<file path="src/rtl/branch_checkpoint_ctrl_if.sv">
// Rename/commit/recovery signal bundle for the branch checkpoint controller.
// The master drives branch events; the slave returns the restore path.
interface branch_checkpoint_ctrl_if #(
    parameter int REG   = 4,
    parameter int WIDTH = 31,
    parameter int ROB   = 2,
    parameter int CKPT  = 4
);
    logic                      branchAlloc;
    logic [ROB:0]              branchROB;
    logic [WIDTH:0]            regStatusSnap;
    logic                      freeValid;
    logic [REG:0]              freeReg;
    logic                      branchCommit;
    logic                      mispredict;
    logic [ROB:0]              mispredictROB;
    logic [WIDTH:0]            statusRestore;
    logic                      restoreReq;
    logic                      stall;
    logic [$clog2(CKPT):0]     ckptCount;
    logic                      missErr;

    modport master (
        output branchAlloc, branchROB, regStatusSnap, freeValid, freeReg,
               branchCommit, mispredict, mispredictROB,
        input  statusRestore, restoreReq, stall, ckptCount, missErr
    );

    modport slave (
        input  branchAlloc, branchROB, regStatusSnap, freeValid, freeReg,
               branchCommit, mispredict, mispredictROB,
        output statusRestore, restoreReq, stall, ckptCount, missErr
    );
endinterface

</file>
<file path="src/rtl/branch_checkpoint_ctrl.sv">
// Circular FIFO of register-busy snapshots taken at each branch; a mispredict
// restores the oldest matching snapshot and squashes it plus all younger slots.
module branch_checkpoint_ctrl #(
    parameter int REG   = 4,
    parameter int WIDTH = 31,
    parameter int ROB   = 2,
    parameter int CKPT  = 4
) (
    input  logic                   clk,
    input  logic                   reset,
    branch_checkpoint_ctrl_if.slave bus
);
    localparam int PW = (CKPT > 1) ? $clog2(CKPT) : 1;
    localparam int CW = $clog2(CKPT) + 1;

    typedef enum logic [1:0] {
        IDLE    = 2'd0,
        RESTORE = 2'd1,
        RECOVER = 2'd2
    } state_e;

    state_e          state_q, state_d;
    logic [PW-1:0]   head_q, head_d, tail_q, tail_d;
    logic [CW-1:0]   count_q, count_d;
    logic            valid_q [CKPT];
    logic            valid_d [CKPT];
    logic [ROB:0]    tag_q   [CKPT];
    logic [ROB:0]    tag_d   [CKPT];
    logic [WIDTH:0]  snap_q  [CKPT];
    logic [WIDTH:0]  snap_d  [CKPT];
    logic [WIDTH:0]  status_q, status_d;
    logic            restore_q, restore_d;
    logic            miss_q, miss_d;

    logic [WIDTH:0]  free_mask_s;
    logic            stall_s;
    logic            hit_s;
    logic [PW-1:0]   hit_idx_s;
    logic [CW-1:0]   hit_dist_s;
    logic [PW-1:0]   scan_idx_s;
    logic [PW-1:0]   off_s;
    logic            do_commit_s;
    logic            do_alloc_s;

    assign stall_s = (count_q == CW'(CKPT)) || (state_q != IDLE);

    // Next-state for slots, pointers, FSM and the restore path.
    always_comb begin
        state_d    = state_q;
        head_d     = head_q;
        tail_d     = tail_q;
        count_d    = count_q;
        valid_d    = valid_q;
        tag_d      = tag_q;
        snap_d     = snap_q;
        status_d   = status_q;
        restore_d  = 1'b0;
        miss_d     = miss_q;
        free_mask_s = '0;
        hit_s       = 1'b0;
        hit_idx_s   = '0;
        hit_dist_s  = '0;
        scan_idx_s  = '0;
        off_s       = '0;

        if (bus.freeValid && (bus.freeReg != '0)) begin
            free_mask_s[bus.freeReg] = 1'b1;
        end else begin
            free_mask_s = '0;
        end
        for (int j = 0; j < CKPT; j++) begin
            snap_d[j] = snap_q[j] & ~free_mask_s;
        end

        // Scan from head so the first match found is the oldest.
        for (int k = 0; k < CKPT; k++) begin
            scan_idx_s = head_q + PW'(k);
            if (!hit_s && valid_q[scan_idx_s] && (tag_q[scan_idx_s] == bus.mispredictROB)) begin
                hit_s      = 1'b1;
                hit_idx_s  = scan_idx_s;
                hit_dist_s = CW'(k);
            end else begin
                hit_s = hit_s;
            end
        end

        do_commit_s = bus.branchCommit && (count_q != '0);
        do_alloc_s  = bus.branchAlloc && !stall_s;

        case (state_q)
            IDLE: begin
                if (bus.mispredict && hit_s) begin
                    for (int j = 0; j < CKPT; j++) begin
                        off_s = PW'(j) - head_q;
                        if ({1'b0, off_s} >= hit_dist_s) begin
                            valid_d[j] = 1'b0;
                        end else begin
                            valid_d[j] = valid_q[j];
                        end
                    end
                    tail_d  = hit_idx_s;
                    count_d = hit_dist_s;
                    if (do_commit_s && (hit_dist_s != '0)) begin
                        valid_d[head_q] = 1'b0;
                        head_d  = head_q + PW'(1);
                        count_d = hit_dist_s - CW'(1);
                    end else begin
                        head_d = head_q;
                    end
                    status_d  = snap_q[hit_idx_s] & ~free_mask_s;
                    restore_d = 1'b1;
                    state_d   = RESTORE;
                end else begin
                    if (bus.mispredict) begin
                        miss_d = 1'b1;
                    end else begin
                        miss_d = miss_q;
                    end
                    if (do_commit_s) begin
                        valid_d[head_q] = 1'b0;
                        head_d = head_q + PW'(1);
                    end else begin
                        head_d = head_q;
                    end
                    if (do_alloc_s) begin
                        valid_d[tail_q] = 1'b1;
                        tag_d[tail_q]   = bus.branchROB;
                        snap_d[tail_q]  = bus.regStatusSnap & ~free_mask_s;
                        tail_d = tail_q + PW'(1);
                    end else begin
                        tail_d = tail_q;
                    end
                    count_d = count_q + CW'(do_alloc_s) - CW'(do_commit_s);
                    state_d = IDLE;
                end
            end
            RESTORE, RECOVER: begin
                // Allocation is stalled here; commits still drain the head.
                if (do_commit_s) begin
                    valid_d[head_q] = 1'b0;
                    head_d  = head_q + PW'(1);
                    count_d = count_q - CW'(1);
                end else begin
                    head_d = head_q;
                end
                state_d = (state_q == RESTORE) ? RECOVER : IDLE;
            end
            default: begin
                state_d = IDLE;
            end
        endcase
    end

    // State and storage registers with synchronous reset.
    always_ff @(posedge clk) begin
        if (reset) begin
            state_q   <= IDLE;
            head_q    <= '0;
            tail_q    <= '0;
            count_q   <= '0;
            status_q  <= '0;
            restore_q <= 1'b0;
            miss_q    <= 1'b0;
            for (int j = 0; j < CKPT; j++) begin
                valid_q[j] <= 1'b0;
                tag_q[j]   <= '0;
                snap_q[j]  <= '0;
            end
        end else begin
            state_q   <= state_d;
            head_q    <= head_d;
            tail_q    <= tail_d;
            count_q   <= count_d;
            status_q  <= status_d;
            restore_q <= restore_d;
            miss_q    <= miss_d;
            for (int j = 0; j < CKPT; j++) begin
                valid_q[j] <= valid_d[j];
                tag_q[j]   <= tag_d[j];
                snap_q[j]  <= snap_d[j];
            end
        end
    end

    assign bus.statusRestore = status_q;
    assign bus.restoreReq    = restore_q;
    assign bus.stall         = stall_s;
    assign bus.ckptCount     = count_q;
    assign bus.missErr       = miss_q;
endmodule

</file>
<file path="src/flat_wrapper.sv">
// flat-port wrapper written by rule: the top's interface ports become plain ports
module branch_checkpoint_ctrl_flat 
#(
    parameter int REG   = 4,
    parameter int WIDTH = 31,
    parameter int ROB   = 2,
    parameter int CKPT  = 4
)
  (clk, reset, bus_branchAlloc, bus_branchROB, bus_regStatusSnap, bus_freeValid, bus_freeReg, bus_branchCommit, bus_mispredict, bus_mispredictROB, bus_statusRestore, bus_restoreReq, bus_stall, bus_ckptCount, bus_missErr);
  branch_checkpoint_ctrl_if #(.REG(REG), .WIDTH(WIDTH), .ROB(ROB), .CKPT(CKPT)) bus_i ();
  input  logic clk;
  input  logic reset;
  input wire logic [$bits(bus_i.branchAlloc)-1:0] bus_branchAlloc;
  input wire logic [$bits(bus_i.branchROB)-1:0] bus_branchROB;
  input wire logic [$bits(bus_i.regStatusSnap)-1:0] bus_regStatusSnap;
  input wire logic [$bits(bus_i.freeValid)-1:0] bus_freeValid;
  input wire logic [$bits(bus_i.freeReg)-1:0] bus_freeReg;
  input wire logic [$bits(bus_i.branchCommit)-1:0] bus_branchCommit;
  input wire logic [$bits(bus_i.mispredict)-1:0] bus_mispredict;
  input wire logic [$bits(bus_i.mispredictROB)-1:0] bus_mispredictROB;
  output wire logic [$bits(bus_i.statusRestore)-1:0] bus_statusRestore;
  output wire logic [$bits(bus_i.restoreReq)-1:0] bus_restoreReq;
  output wire logic [$bits(bus_i.stall)-1:0] bus_stall;
  output wire logic [$bits(bus_i.ckptCount)-1:0] bus_ckptCount;
  output wire logic [$bits(bus_i.missErr)-1:0] bus_missErr;
  assign bus_i.branchAlloc = bus_branchAlloc;
  assign bus_i.branchROB = bus_branchROB;
  assign bus_i.regStatusSnap = bus_regStatusSnap;
  assign bus_i.freeValid = bus_freeValid;
  assign bus_i.freeReg = bus_freeReg;
  assign bus_i.branchCommit = bus_branchCommit;
  assign bus_i.mispredict = bus_mispredict;
  assign bus_i.mispredictROB = bus_mispredictROB;
  assign bus_statusRestore = bus_i.statusRestore;
  assign bus_restoreReq = bus_i.restoreReq;
  assign bus_stall = bus_i.stall;
  assign bus_ckptCount = bus_i.ckptCount;
  assign bus_missErr = bus_i.missErr;
  branch_checkpoint_ctrl #(.REG(REG), .WIDTH(WIDTH), .ROB(ROB), .CKPT(CKPT)) u_core (.clk(clk), .reset(reset), .bus(bus_i));
endmodule
</file>
<file path="config.mk">
export PLATFORM = ihp-sg13g2
export DESIGN_NAME = branch_checkpoint_ctrl_flat
export DESIGN_NICKNAME = d
export VERILOG_FILES = /design/src/rtl/branch_checkpoint_ctrl_if.sv /design/src/rtl/branch_checkpoint_ctrl.sv /design/src/flat_wrapper.sv
export SDC_FILE = /design/constraint.sdc
export NUM_CORES = 1
export LEC_CHECK = 0
export ABC_AREA = 1
export BUFFER_PORTS_ARGS = -buffer_cell sg13g2_buf_2
export CAP_MARGIN = 0
export CORE_MARGIN = 35
export CORE_UTILIZATION = 42
export CTS_CLUSTER_SIZE = 6
export DETAILED_ROUTE_END_ITERATION = 8
export PLACE_DENSITY = 0.68
export RECOVER_POWER = 100
export REMOVE_ABC_BUFFERS = 1
export SLEW_MARGIN = 20
export SYNTH_ARGS = -nofsm -noshare
export SYNTH_HDL_FRONTEND = slang
export SYNTH_SLANG_ARGS = --single-unit
</file>
<file path="constraint.sdc">
create_clock -name clk -period 6.4 [get_ports clk]
set_clock_uncertainty 0.2 [all_clocks]
set_input_delay 0.32 -clock clk [delete_from_list [all_inputs] [get_ports clk]]
set_output_delay 0.32 -clock clk [all_outputs]
set_load 0.1 [all_outputs]
</file>
==> results of run 1 <==
==> stage by stage <==
stage,instance area [um2],std cells
floorplan,19700,1444
global placement,21400,1656
detailed placement,21400,1656
CTS,23000,1715
global route,22900,1715
finish,22900,1715
==> state kept, by name (all words and copies together), names as in the netlist <==
| name | count |
|---|---|
| u_core.head_q | 2 |
| u_core.valid_q | 4 |
| u_core.tag_q | 12 |
| u_core.bus.ckptCount | 3 |
| u_core.snap_q | 128 |
| u_core.bus.restoreReq | 1 |
| u_core.bus.statusRestore | 32 |
| u_core.bus.missErr | 1 |
| u_core.tail_q | 2 |
| u_core.state_q | 2 |
==> power by group <==
part / total, W / switching, W / internal [W]
clock: 0.00112 / 0.000377 / 0.000744
sequential: 0.00189 / 0.0000726 / 0.00182
combinational: 0.000933 / 0.000673 / 0.000260
total: 0.00395 / 0.00112 / 0.00282
==> worst min-delay path: stages <==
cell and delay [ps]:
buf_2 60, and2_1 100, nor2_1 70, nor3_1 40
==> layout make-up <==
type | count | share of cell area
Multi-Input combinational cell | 1009 | 0.383
Timing Repair Buffer | 217 | 0.0746
Sequential cell | 187 | 0.401
Tie cell | 187 | 0.0593
Clock buffer | 49 | 0.0658
Inverter | 61 | 0.0154
Clock inverter | 5 | 0.00119
==> path summary, 6_finish.rpt <==
kind	start	endpoint	slack, ps	cells past startpoint
setup / recovery	u_core.head_q[0]	u_core.snap_q[114]	2800	20
hold / removal	bus_regStatusSnap[11]	u_core.snap_q[107]	40	4
setup reg to reg	u_core.head_q[0]	u_core.snap_q[114]	2800	20
hold reg to reg	u_core.state_q[1]	u_core.state_q[1]	70	1
==> placed cells by master (no fill, tap or decap), types with 57 or more instances in the layout <==
| cell | netlist | routed |
|---|---|---|
| a21oi_1 | 200 | 201 |
| buf_1 | 59 | 165 |
| dfrbpq_1 | 187 | 187 |
| inv_1 | 54 | 63 |
| nand2_1 | 226 | 230 |
| nand3_1 | 260 | 260 |
| nor2_1 | 77 | 80 |
| nor3_1 | 57 | 57 |
| o21ai_1 | 70 | 70 |
| tiehi | 1 | 187 |
==> cell usage after synthesis, drive strengths merged <==
| cell type | instances |
|---|---|
| dlygate4sd1 | 1 |
| inv | 61 |
| nand4 | 1 |
| a21o | 2 |
| a221oi | 3 |
| nand2b | 7 |
| dfrbpq | 187 |
| nor2 | 86 |
| xnor2 | 10 |
| nor3 | 57 |
| a22oi | 3 |
| a21oi | 201 |
| tiehi | 1 |
| and2 | 28 |
| nand2 | 264 |
| nand3b | 2 |
| o21ai | 70 |
| buf | 128 |
| nor2b | 14 |
| xor2 | 1 |
| nand3 | 260 |
==> kinds of logic (layout without fill, tap and decap cells) <==
family	count (synthesis)	after routing	synth area share
buf+inv	190	332	0.105
other cells	1	187	0.000361
flops	187	187	0.456
xor+xnor	11	11	0.00795
simple gates	719	719	0.303
compound gates	279	279	0.128
==> metal layers <==
layer	track usage	wire length (um)	up-vias
Metal5	0	8	-
Metal4	0.000754	1540	2
Metal3	0.117	20500	256
Metal2	0.171	23600	4731
Metal1	-	-	5273
==> out/results.txt, run 1 <==
Status - finished, violations left
Failing checks - fanout limit
Dpl ws - 3000 ps
Buf+Inv Stages, Crit Path - 6
Vias in the first global route - 10,400
Crit-path leading delay family - buffers and inverters
Final Power - 0.00395 W
IO Port Bufs - 86
Row cnt - 57
CP Max Fanout - 8
Die X - 289 um
Pin count of the biggest net entering global routing - 17
Mapped Area - 20,100 um2
Top cells by area, synth - dfrbpq_1 (46%), nand3_1 (12%), a21oi_1 (9.0%), nand2_1 (8.2%), o21ai_1 (3.2%)
Max-cap viol count - 0
CP Data Required Time - 6430 ps
Final worst slack - 2800 ps
Leakage - 1590 nW
Fmax achieved - 0.278 GHz
Total track usage - 0.0710
Crit path DAT - 3630 ps
Pins over their fanout limit - 1
Final #Nets - 1,761
Area growth from synthesis to layout - 13.9%
Crit-path most repeated cell - buf_1
Detail Route Antenna Nets - 0
Slew Limit Headroom - 0.814
Dpl hpwl - 35,600 um
PostCTS Resize Cnt - 0
Fin crit share - 0.562
CTS max path bufs - 3
CP cell instances - buf_1, buf_1, buf_1, nand2_1, nand3_1, nand2_1, nor2_1, nor2b_1, nand2_1, nor2_2, nor2_1, nand3_1, nand2_1, nand2_1, nor2b_1, buf_1, buf_1, buf_1, a21oi_1, nor3_1
CP peak stage delay - 310 ps
Warnings from Yosys - 1
CTS clk-pin slew, worst paths - 30 ps
Die height - 289 um
Initial antenna violation count - 0
Number of remaining DRC errors - 0
# clock sinks - 187
Cts hold-fix bufs - 5
H-tree depth - 5
ANT cells - 0
Wire per inst - 26.6 um
Final core occ - 0.486
Post-synth top area share - 0.456
Post-CTS Setup Bufs - 0
Tapcells - 0
Layout cell share with drive strength beyond 1 - 0.0810
Power Density - 173 nW/um2
Yosys reg bits - 187
Final min period - 3600 ps
GRT overflow - 0
FF+latch area - 9160 um2
Starting Density - 0.427
Routability cong. - 0.502
Post-DR vias/cell - 5.98
Setup crit end kind - flip-flop
Ports - 87
RSZ-0062 raised after global routing - false
Filler cells - 2,873
Setup TNS - 0 ps
Area of the die - 83,300 um2
Synthesized area per cell - 14.5 um2
Final hold vios - 0
Global-route wire length before repair - 71,000 um
Hold_ws - 42.7 ps
Count of final setup violators - 0
Tightest Pin Transition - 465 ps
CTS tree - built
Core area - 47,100 um2
Distinct cell type count after synthesis - 33
Detailed router's first-iteration violation count - 582
CP startpoint kind - flip-flop
Hold Path Class - in -> reg
Clock latency on the worst-skew pair - 380 ps
Area of the multi-input gates - 8760 um2
CP Class - reg -> reg
Register area share after synthesis - 0.456
Maximum VDD drop - 0.00342 V
Mapped Cells - 1,387
TritonRoute pass-1 iters - 4
Area leader, netlist - dfrbpq_1
Via Count - 10,300
Num CTS Buffers - 49
Pins Over Slew Limit - 0
Post-Route WL - 45,700 um
Clock root buffer - buf_8
CP max stage cell - nor2b_1
Note: power is estimated with default switching activity, not from simulation.
==> run 2, diff against run 1 <==
Settings changed: PLACE_DENSITY 0.68 to 0.7.
Clock period 6.4 ns to 3.1 ns, I/O delays scaled along.
==> run 2 against run 1 <==
  * The run still ends with fanout limit unresolved
  * Final cell count increased by 2.8%
  * Power increased by 110%
  * Maximum frequency increased by 25%
  * Register-to-register slack got worse by 2600 ps
  * Via count increased by 2.6%
  * Routed wire length increased by 2.6%
  * Count of clock-buffer cells in the layout unchanged
  * Core utilization increased by 1.5 points
  * Critical endpoint is now u_core.bus.statusRestore[30]
  * Largest cell class unchanged
  * Largest power group unchanged
  * Highest routed layer unchanged
==> out/results.txt, run 2 (synthesis results as in run 1) <==
Final min period - 2870 ps (-721 ps)
CP cell instances - xnor2_1, buf_1, nand2_1, nand2_1, nand2_1, nand2_1, nand2_1, nor2_2, nor2_2, nand3_1, buf_1, inv_1, nand2_1, nor2b_1, buf_1, buf_1, nand3_1, nand3_1, a21oi_1
Vias in the first global route - 10,600 (+2.3%)
CP startpoint kind - flip-flop
Maximum VDD drop - 0.0215 V (+530%)
Gate power share - 0.244 (+0.008)
Setup crit end kind - flip-flop
Fmax achieved - 0.348 GHz (+25%)
Pin count of the biggest net entering global routing - 17 (unchanged)
Slew Limit Headroom - 0.817 (+0.00278)
Number of remaining DRC errors - 0 (unchanged)
Global-route wire length before repair - 72,600 um (+2.2%)
Buf+Inv Stages, Crit Path - 5 (-1)
Largest Register - u_core.snap_q
Final non-filler cell total - 1,763 (+2.8%)
CTS tree - built
Final Power - 0.00822 W (+110%)
Crit path DAT - 2920 ps (-710 ps)
Dpl hpwl - 36,100 um (+1.3%)
R2R Setup Slk - 230 ps (-2580 ps)
Clock root buffer - buf_8
Max-cap viol count - 0 (unchanged)
Placed insts - 1,667 (+0.66%)
# clock sinks - 187 (unchanged)
Min-delay src - bus_freeReg[4]
Post-DR vias/cell - 5.97 (-0.21%)
CTS max path bufs - 3 (unchanged)
Hold Path Class - in -> reg
Final hold vios - 0 (unchanged)
RSZ-0062 raised after global routing - false
Area growth from synthesis to layout - 17.4%
Total track usage - 0.0723 (+0.00135)
Pins over their fanout limit - 1 (unchanged)
Starting Density - 0.427 (unchanged)
Final #Nets - 1,809 (+2.7%)
Reg-to-reg endpoint - u_core.bus.statusRestore[30]
Reg2Reg Depth - 19 (-5.0%)
FF+latch area - 9160 um2 (unchanged)
Internal - 0.00588 W (+110%)
Num CTS Buffers - 49 (unchanged)
CP Class - reg -> reg
Crit-path leading delay family - simple AND/OR/NAND/NOR gates
Crit-path most repeated cell - nand2_1
Layout cell share with drive strength beyond 1 - 0.0885 (+0.00744)
Status - finished, violations left
Post-Route WL - 46,800 um (+2.6%)
Clock latency on the worst-skew pair - 370 ps (about the same)
Row cnt - 57 (unchanged)
Hold_ws - 57.9 ps (+15.2 ps)
Area of the multi-input gates - 8790 um2 (+0.37%)
CP max stage cell - xnor2_1
Area of the die - 83,300 um2 (unchanged)
Switch share - 0.284 (about the same)
Fin crit share - 0.927 (+0.365)
Power Density - 349 nW/um2 (+100%)
Via Count - 10,500 (+2.6%)
Reg power frac - 0.475 (-0.004)
H-tree depth - 5 (unchanged)
Failing checks - fanout limit
Net switching component of the power - 0.00234 W (+110%)
Tightest Pin Transition - 458 ps (-6.97 ps)
Die height - 289 um (unchanged)
Count of final setup violators - 0 (unchanged)
Max reg flops - 128 (unchanged)
ANT cells - 0 (unchanged)
IO Port Bufs - 86 (unchanged)
Hold EP - u_core.snap_q[11]
Die X - 289 um (unchanged)
TritonRoute pass-1 iters - 5 (+1)
Wire per inst - 26.6 um (-0.20%)
CP Data Required Time - 3150 ps (-3280 ps)
CP Max Fanout - 8 (unchanged)
Final core occ - 0.501 (+0.0150)
Share of power burned in the clock network - 0.281 (-0.003)
Detail Route Antenna Nets - 0 (unchanged)
Routability cong. - 0.505 (+0.64%)
Most frequent cells in the layout - nand3_1 (260), nand2_1 (227), a21oi_1 (200)
Detailed router's first-iteration violation count - 608 (+4.5%)
GRT overflow - 0 (unchanged)
WHS Path Cells - 5 (+1)
Initial antenna violation count - 0 (unchanged)
Leakage - 1570 nW (-1.5%)
Filler cells - 2,815 (-2.0%)
Ports - 87 (unchanged)
Tapcells - 0 (unchanged)
Pins Over Slew Limit - 0 (unchanged)
Core area - 47,100 um2 (unchanged)
Commonest non-fill, non-tap cell in the layout - nand3_1
CP peak stage delay - 310 ps (about the same)
CTS clk-pin slew, worst paths - 30 ps (about the same)
Reg-to-reg startpoint - u_core.head_q[0]
## run 2: final cells by class
class,count,area share
inverters,61,0.0152
tie cells,187,0.0576
multi-input cells,1009,0.373
clock buffers,49,0.0638
clock inverters,5,0.00115
repair buffers,265,0.101
flip-flops and latches,187,0.389
## run 2: worst max-delay path by stage
stage | slack, ps | to | from | cells after the start
floorplan | -1240 | u_core.bus.statusRestore[25] | u_core.head_q[0] | 15
global placement | 310 | u_core.snap_q[78] | u_core.head_q[0] | 17
detailed placement | 260 | u_core.snap_q[78] | u_core.head_q[0] | 17
CTS | 70 | u_core.snap_q[112] | u_core.head_q[0] | 17
global route | 20 | u_core.bus.statusRestore[22] | u_core.head_q[1] | 17
finish | 230 | u_core.bus.statusRestore[30] | u_core.head_q[0] | 19
## run 2: power by group through the flow
stage               clock, W  combinational [W]  sequential (W)
floorplan                  0            0.00103         0.00418
global placement           0            0.00194         0.00393
detailed placement         0            0.00197         0.00393
CTS                  0.00233            0.00202         0.00390
global route         0.00243            0.00222         0.00393
finish               0.00231            0.00201         0.00390
## run 2: worst min-delay path: stages
cell	delay, ps
buf_2	70
nor3_1	80
nand2_1	120
nand2_1	70
a21oi_1	70
## run 2: per-stage QoR
step           setup TNS (ps)  worst slack (ps)  cell area (um2)
6_report                    0               225            23600
5_1_grt                     0              18.8            23600
4_1_cts                     0              66.1            23600
3_5_place_dp                0               261            21500
3_3_place_gp                0               307            21500
2_1_floorplan          -47570             -1240            19700
## run 2: metal layers
layer   up-vias  GRT usage  routed length, um
Metal1     5376          -                  -
Metal2     4822      0.179              24000
Metal3      310      0.116              20900
Metal4       19   0.000402               1840
Metal5        -          0                140
## run 2: repair_timing
action | 4_1_cts | 5_1_grt
gates resized for setup | 0 | 1
setup endpoints to repair | 0 | 3
setup buffers | 0 | 4
hold buffers | 38 | 0
endpoints found under the hold margin | 148 | 0
